## config.mk

```make
export PLATFORM = ihp-sg13g2
export DESIGN_NAME = ex_mem_stage
export DESIGN_NICKNAME = d
export VERILOG_FILES = /design/src/rtl/ex_mem_stage.sv
export SDC_FILE = /design/constraint.sdc
export NUM_CORES = 1
export LEC_CHECK = 0
export BUFFER_PORTS_ARGS = -buffer_cell sg13g2_buf_1
export CORE_ASPECT_RATIO = 1.75
export CORE_UTILIZATION = 35
export DETAILED_ROUTE_END_ITERATION = 10
export GPL_TIMING_DRIVEN = 0
export PLACE_DENSITY = 0.69
export SETUP_SLACK_MARGIN = 0.2
export SLEW_MARGIN = 20
export SYNTH_ARGS = -nofsm -noshare
export SYNTH_HDL_FRONTEND = slang
export SYNTH_SLANG_ARGS = --single-unit
```

## constraint.sdc

```tcl
create_clock -name clk -period 3.8 [get_ports clk]
set_input_delay 0.76 -clock clk [delete_from_list [all_inputs] [get_ports clk]]
set_output_delay 0.76 -clock clk [all_outputs]
set_load 0.005 [all_outputs]
```

## src/rtl/ex_mem_stage.sv

```systemverilog
// EX->MEM pipeline register with branch/jump resolution, registered fetch
// redirect, wrong-path squash after a redirect and misaligned-target detect.
module ex_mem_stage #(
  parameter int WIDTH       = 32,
  parameter int FLUSH_DEPTH = 2
) (
  input  logic             clk,
  input  logic             rst,
  input  logic             ex_valid,
  output logic             ex_ready,
  input  logic [WIDTH-1:0] ex_alu_out,
  input  logic             ex_zero,
  input  logic [WIDTH-1:0] ex_pc,
  input  logic [WIDTH-1:0] ex_imm,
  input  logic [WIDTH-1:0] ex_rs2_data,
  input  logic [4:0]       ex_rd,
  input  logic [2:0]       ex_funct3,
  input  logic             ex_reg_write,
  input  logic             ex_mem_read,
  input  logic             ex_mem_write,
  input  logic             ex_is_branch,
  input  logic             ex_is_jal,
  input  logic             ex_is_jalr,
  input  logic             mem_ready,
  output logic             mem_valid,
  output logic [WIDTH-1:0] mem_alu_out,
  output logic [WIDTH-1:0] mem_rs2_data,
  output logic [4:0]       mem_rd,
  output logic [2:0]       mem_funct3,
  output logic             mem_reg_write,
  output logic             mem_mem_read,
  output logic             mem_mem_write,
  output logic             redirect_valid,
  output logic [WIDTH-1:0] redirect_pc,
  output logic             misalign_exc
);

  typedef enum logic {RUN, KILL} state_t;

  state_t           state;
  logic [1:0]       kill_cnt;
  logic             accept, squash, is_jump, taken, misal, redir;
  logic [WIDTH-1:0] target, link;
  logic             rw_q, mr_q, mw_q;

  localparam logic [WIDTH-1:0] CLR_LSB = {{(WIDTH-1){1'b1}}, 1'b0};

  assign ex_ready = !mem_valid | mem_ready;
  assign accept   = ex_valid & ex_ready;
  // Anything accepted while killing is wrong-path and never reaches MEM.
  assign squash   = accept & (state == KILL);

  assign is_jump = ex_is_jal | ex_is_jalr;
  assign taken   = (ex_is_branch & ex_zero) | is_jump;
  assign target  = ex_is_jalr ? (ex_alu_out & CLR_LSB) : ex_pc + ex_imm;
  assign link    = ex_pc + WIDTH'(4);
  // Only bit 1 matters: bit 0 is already clear for JALR, and branch/JAL
  // immediates are even by encoding.
  assign misal   = taken & target[1];
  assign redir   = taken & ~target[1];

  // Control bits only mean something while the slot holds a live instruction.
  assign mem_reg_write = rw_q & mem_valid;
  assign mem_mem_read  = mr_q & mem_valid;
  assign mem_mem_write = mw_q & mem_valid;

  // Squash FSM: arm on an accepted redirect, count down on each squashed accept.
  always_ff @(posedge clk or posedge rst) begin
    if (rst) begin
      state    <= RUN;
      kill_cnt <= '0;
    end else if (accept) begin
      if (state == KILL) begin
        kill_cnt <= kill_cnt - 2'd1;
        if (kill_cnt == 2'd1) state <= RUN;
      end else if (redir) begin
        state    <= KILL;
        kill_cnt <= 2'(FLUSH_DEPTH);
      end
    end
  end

  // Redirect and exception pulses, raised for one cycle after a live accept.
  always_ff @(posedge clk or posedge rst) begin
    if (rst) begin
      redirect_valid <= 1'b0;
      redirect_pc    <= '0;
      misalign_exc   <= 1'b0;
    end else begin
      redirect_valid <= accept & ~squash & redir;
      misalign_exc   <= accept & ~squash & misal;
      if (accept & ~squash & redir) redirect_pc <= target;
    end
  end

  // MEM slot: load on a live accept, drain on handoff, otherwise hold.
  always_ff @(posedge clk or posedge rst) begin
    if (rst) begin
      mem_valid    <= 1'b0;
      mem_alu_out  <= '0;
      mem_rs2_data <= '0;
      mem_rd       <= '0;
      mem_funct3   <= '0;
      rw_q         <= 1'b0;
      mr_q         <= 1'b0;
      mw_q         <= 1'b0;
    end else if (accept & ~squash) begin
      mem_valid    <= 1'b1;
      mem_alu_out  <= is_jump ? link : ex_alu_out;
      mem_rs2_data <= ex_rs2_data;
      mem_rd       <= ex_rd;
      mem_funct3   <= ex_funct3;
      // A misaligned target turns the instruction into a harmless bubble.
      rw_q         <= ex_reg_write & ~misal;
      mr_q         <= ex_mem_read  & ~misal;
      mw_q         <= ex_mem_write & ~misal;
    end else if (mem_ready) begin
      mem_valid    <= 1'b0;
    end
  end

endmodule

```

==> results of run 1 <==
[worst max-delay path: cells and delay by family]
family	cells	cell delay [ns]
XOR/XNOR	1	0.10
AND/OR/NAND/NOR	10	1.99
AO/OA/AOI/OAI	1	0.09
buffers and inverters	5	0.59
[sequential cells by signal (all words and copies together), names as in the netlist]
signal	flops
mw_q	1
mem_rs2_data	32
redirect_valid	1
mem_valid	1
mem_rd	5
rw_q	1
state	1
mem_alu_out	32
kill_cnt	2
redirect_pc	32
mr_q	1
mem_funct3	3
misalign_exc	1
[synth_stat cells]
cell type / n
a21o_1: 16
a21oi_1: 73
a221oi_1: 4
a22oi_1: 13
and2_1: 16
and3_1: 5
and4_1: 1
buf_1: 43
buf_16: 1
buf_2: 1
buf_4: 12
buf_8: 6
dfrbpq_1: 113
inv_1: 27
mux2_1: 48
nand2_1: 99
nand2_2: 1
nand2b_1: 8
nand3_1: 17
nand3b_1: 3
nand4_1: 9
nor2_1: 75
nor2_2: 2
nor2b_1: 2
nor3_1: 11
nor4_1: 3
nor4_2: 2
o21ai_1: 88
or2_1: 13
or3_1: 4
xnor2_1: 61
xor2_1: 28
[routing by layer]
layer   global-route usage, %  up-vias  wire (µm)
Metal3                  14.31      157      16220
Metal2                  24.67     3189      19170
Metal5                      0        -          0
Metal1                      -     3496          -
Metal4                 0.3467        0       1769
[how the worst min path moves through the flow]
stage                     end  cells past startpoint
6_report       redirect_pc[1]                      1
5_1_grt        redirect_pc[1]                      1
4_1_cts        redirect_pc[1]                      1
3_5_place_dp   redirect_pc[1]                      1
3_3_place_gp   redirect_pc[1]                      1
2_1_floorplan            mr_q                      2
[repair_timing]
| action | CTS | global route |
|---|---|---|
| endpoints found under the setup margin | 0 | 2 |
| setup buffers | 0 | 2 |
| gates resized for setup | 0 | 1 |
[where the power goes]
part	total, mW	switching (mW)	internal, mW
Clock	1.77	0.508	1.26
Combinational	1.21	0.659	0.554
Sequential	2.54	0.168	2.37
[kinds of logic after synthesis]
group	after synthesis	synth area share, %
AOI/OAI and AO/OA	194	14.74
xor gates and xnor gates	89	10.22
buffers and inverters	90	6.563
DFF	113	43.81
muxes	48	6.893
and+or+nand+nor	271	17.76
[per-stage QoR]
stage	power [mW]	util, %	setup slack (ns)	hold WS, ns
floorplan	3.148	-	0.8935	0.2608
global placement	3.729	40.15	0.08098	0.2652
detailed placement	3.782	41.22	0.04210	0.2699
CTS	5.566	45.67	0.3874	0.2761
global route	5.785	45.74	0.2658	0.2892
finish	5.521	45.74	0.4867	0.2744
[final cells by class]
type	instances	area, µm²	share of cell area [%]
Timing Repair Buffer	288	2092	12.82
Buffer	63	682.2	4.179
Inverter	27	147.0	0.9003
Multi-Input combinational cell	602	6281	38.48
Sequential cell	113	5536	33.91
Clock buffer	49	1504	9.214
Clock inverter	15	81.65	0.5002
==> out/qor.yml, run 1 <==
netlist.area_leader.share_pct: 43.81
fmax_mhz: 301.8
placed_cell_area_um2: 14710
relSlewSlack_pct: 86.32
syn2layout_area_growth_pct: 29.19
vias_per_cell: 5.914
setup_viol: 0
avgSynthCellArea_um2: 15.70
antennaDiodeCount: 0
cts_hold_buf: 0
rsz0062_at_grt: "false"
antenna_left: 0
crit_path_start_kind: "input port"
cp-end-kind: "register"
drt_wl_total_um: 37160
finalNetCount: 1291
final_cells: 1157
synthTopCellsByArea: "dfrbpq_1 44%, xnor2_1 7.0%, mux2_1 6.9%"
slew_viol_final: 0
r2r-end: "redirect_pc[30]"
violations: "fanout limit"
fill_cells: 2224
cp.arrival_ns: 3.54
cp_common_cell: "nand4_1"
hp-class: "register to register"
slowest_stage: "nand4_1"
grt_max_degree: 17
tritoncts: "built"
route.detailed.drc: 0
gr-total-overflow: 0
grt_pass1_vias: 6846
status: "finished, violations left"
die_h_um: 286.4
final_cell_mix: "330 x buf_1, 113 x dfrbpq_1, 99 x nand2_1, 88 x o21ai_1, 75 x nor2_1"
cts-root-buf: "buf_8"
hp-start: "redirect_pc[1]"
worstSetupEndpoint: "mem_alu_out[31]"
cap_viol_max_count: 0
cp-startpoint: "ex_pc[2]"
drt_first_pass_iters: 4
slowest_delay_ns: 0.31
path_max_fanout: 8
nWellTaps: 0
ys_ff_latch: 113
fin_area_um2: 16320
grt_pass1_wl_um: 53250
cellLeakagePower_nw: 1299
clk_latency_ns: 0.36
skew_ns: 0.006878
regToRegSetupSlack_ns: 1.69
grt_usage_pct: 9.582
ios: 258
dieWidth_um: 178.6
placed_cells: 1091
syn-num-nets: 952
regToRegStartpoint: "mem_valid"
die_area_um2: 51150
drtIter0Drc: 382
clock_path_buffers: 3
cts.clk_slew.worst_paths_ns: 0.02
hold_viol_final: 0
dp_hpwl_um: 30650
ys_warn_count: 1
cp.required_ns: 4.03
path_cells: "buf_1 -> buf_16 -> buf_1 -> and4_1 -> buf_4 -> nand4_1 -> nor4_2 -> nand4_1 -> nor4_2 -> nand4_1 -> buf_2 -> nor2_2 -> nand4_1 -> nor2_2 -> nand2_2 -> xor2_1 -> o21ai_1"
worstSetupPathType: "input port to register"
yosysSeqAreaShare_pct: 43.81
num_rows: 66
fin_setup_tns_ns: 0
power_density_nw_per_um2: 338.2
period_needed_ns: 3.313
core_um2: 35690
irDropWorstVdd_v: 0.004869
vias: 6842
place_congestion: 0.5165
port_buffers: 233
initial_core_util_pct: 35.41
ys_types: 32
drive_gt1_share_pct: 6.569
layout_commonest_cell: "buf_1"
worstMarginPinSlew_ns: 0.3431
antenna_found_initial: 0
cts.sink_count: 113
drv_fanout: 1
ff2ff_path_depth: 13
timing.final.crit_share_pct: 87.19
htree_levels: 5
postSynthCellCount: 805
synth_area_um2: 12640
cts_made_buffers: 49
synth_top_cell_by_area: "dfrbpq_1"
wire_per_inst_um: 32.12
Power figures use the tool's default switching activity.
==> run 2, diff against run 1 <==
CORE_UTILIZATION = 36   (was 35)
PLACE_DENSITY = 0.71   (was 0.69)
==> out/qor.yml, run 2 (synthesis gave the netlist of run 1 again) <==
placed_cells: 1091
final_core_util_pct: 47.10
busiest_layer: "Metal2"
cts_hold_buf: 0
syn2layout_area_growth_pct: 29.25
drt_wl_total_um: 37060
timing.final.crit_share_pct: 87.15
power_density_nw_per_um2: 338.1
antenna_left: 0
route.metal4.wl_um: 1487
fin_setup_tns_ns: 0
relSlewSlack_pct: 86.31
htree_levels: 5
cts_made_buffers: 49
preCtsSetupSlack_ns: -0.03066
cts.sink_count: 113
whs_path_depth: 2
worstMarginPinSlew_ns: 0.3433
dp_hpwl_um: 30440
violations: "fanout limit"
fin_area_um2: 16330
place_congestion: 0.5255
hp-class: "register to register"
cp-end-kind: "register"
layout_commonest_cell: "buf_1"
use_metal3_pct: 14.97
slowest_delay_ns: 0.32
reg_top3: "mem_alu_out: 32 flops, mem_rs2_data: 32 flops, redirect_pc: 32 flops"
cp.required_ns: 4.03
dr_wl_metal3_um: 16450
die_area_um2: 49950
fin_ws_ns: 0.4884
grt_pass1_wl_um: 53090
irDropWorstVdd_v: 0.002485
port_buffers: 233
wl_metal2_um: 19130
path_max_fanout: 8
grt_usage_pct: 9.778
route.detailed.drc: 0
fmax_mhz: 302.0
clock_path_buffers: 3
initial_core_util_pct: 36.44
rsz0062_at_grt: "false"
cts.clk_slew.worst_paths_ns: 0.02
finalNetCount: 1292
cts-root-buf: "buf_8"
dieWidth_um: 176.6
ff_latch_area_um2: 5536
antenna_found_initial: 0
period_needed_ns: 3.312
cp_num_buf_inv: 5
num_rows: 65
drive_gt1_share_pct: 6.563
power.total_mw: 5.521
antennaDiodeCount: 0
setup_viol: 0
cp.arrival_ns: 3.54
drt_first_pass_iters: 5
clk_latency_ns: 0.36
use_metal4_pct: 0.5052
ios: 258
slew_viol_final: 0
drtIter0Drc: 429
cap_viol_max_count: 0
final_cells: 1158
wire_per_inst_um: 32.00
path_depth: 17
die_h_um: 282.8
worstSetupPathType: "input port to register"
cellLeakagePower_nw: 1242
multi_input_comb_area_um2: 6281
hold_viol_final: 0
holdWs_ns: 0.2790
placed_cell_area_um2: 14710
vias_per_cell: 5.871
ff2ff_path_depth: 13
skew_ns: 0.006314
metal2_usage_pct: 24.61
path_cells: "buf_1 -> buf_16 -> buf_1 -> and4_1 -> buf_4 -> nand4_1 -> nor4_2 -> nand4_1 -> nor4_2 -> buf_2 -> nand4_1 -> nor2_2 -> nand4_1 -> nor2_2 -> nand2_2 -> xor2_1 -> o21ai_1"
critPathTopFamily: "simple AND/OR/NAND/NOR gates"
gr-total-overflow: 0
core_um2: 34670
tritoncts: "built"
grt_pass1_vias: 6732
slowest_stage: "nand4_1"
crit_path_start_kind: "input port"
grt_max_degree: 17
fill_cells: 2111
drv_fanout: 1
final_cell_mix: "331 x buf_1, 113 x dfrbpq_1, 99 x nand2_1, 88 x o21ai_1, 75 x nor2_1"
cp_common_cell: "nand4_1"
nWellTaps: 0
vias: 6799
status: "finished, violations left"
==> run 2: metal layers <==
metal / part of all wire (%) / vias to the layer above
Metal1: - / 3505
Metal5: 0.0027 / -
Metal3: 44 / 163
Metal4: 4.0 / 2
Metal2: 52 / 3129
==> run 2: layout make-up <==
type,count,share of cell area (%)
Clock inverter,15,0.4999
Timing Repair Buffer,289,12.85
Inverter,27,0.8999
Multi-Input combinational cell,602,38.46
Sequential cell,113,33.90
Buffer,63,4.177
Clock buffer,49,9.210
==> run 2: report_power, final <==
part           internal (mW)  total, mW  switching (mW)
sequential              2.37       2.55           0.173
clock                   1.26       1.76           0.503
combinational          0.554       1.21           0.659
total                   4.19       5.52            1.33
==> run 2: worst paths after layout <==
path / startpoint / endpoint / slack, ns
setup / recovery: ex_pc[2] / mem_alu_out[31] / 0.49
hold / removal: mem_alu_out[29] / mem_alu_out[29] / 0.28
setup reg to reg: mem_valid / redirect_pc[30] / 1.68
hold reg to reg: mem_alu_out[29] / mem_alu_out[29] / 0.28
max in group asynchronous: rst / mem_rs2_data[1] / 2.36
min in group asynchronous: rst / redirect_pc[17] / 0.79
==> run 2: repair_timing <==
action,in CTS,in global routing
setup buffers,0,3
endpoints found under the setup margin,0,5
gates resized for setup,0,1
==> run 2: tightest hold or removal path, delay by kind of cell (launching register included) <==
kind / cells / cell delay, ns
compound gates: 1 / 0.04
flops: 1 / 0.17
simple gates: 1 / 0.03
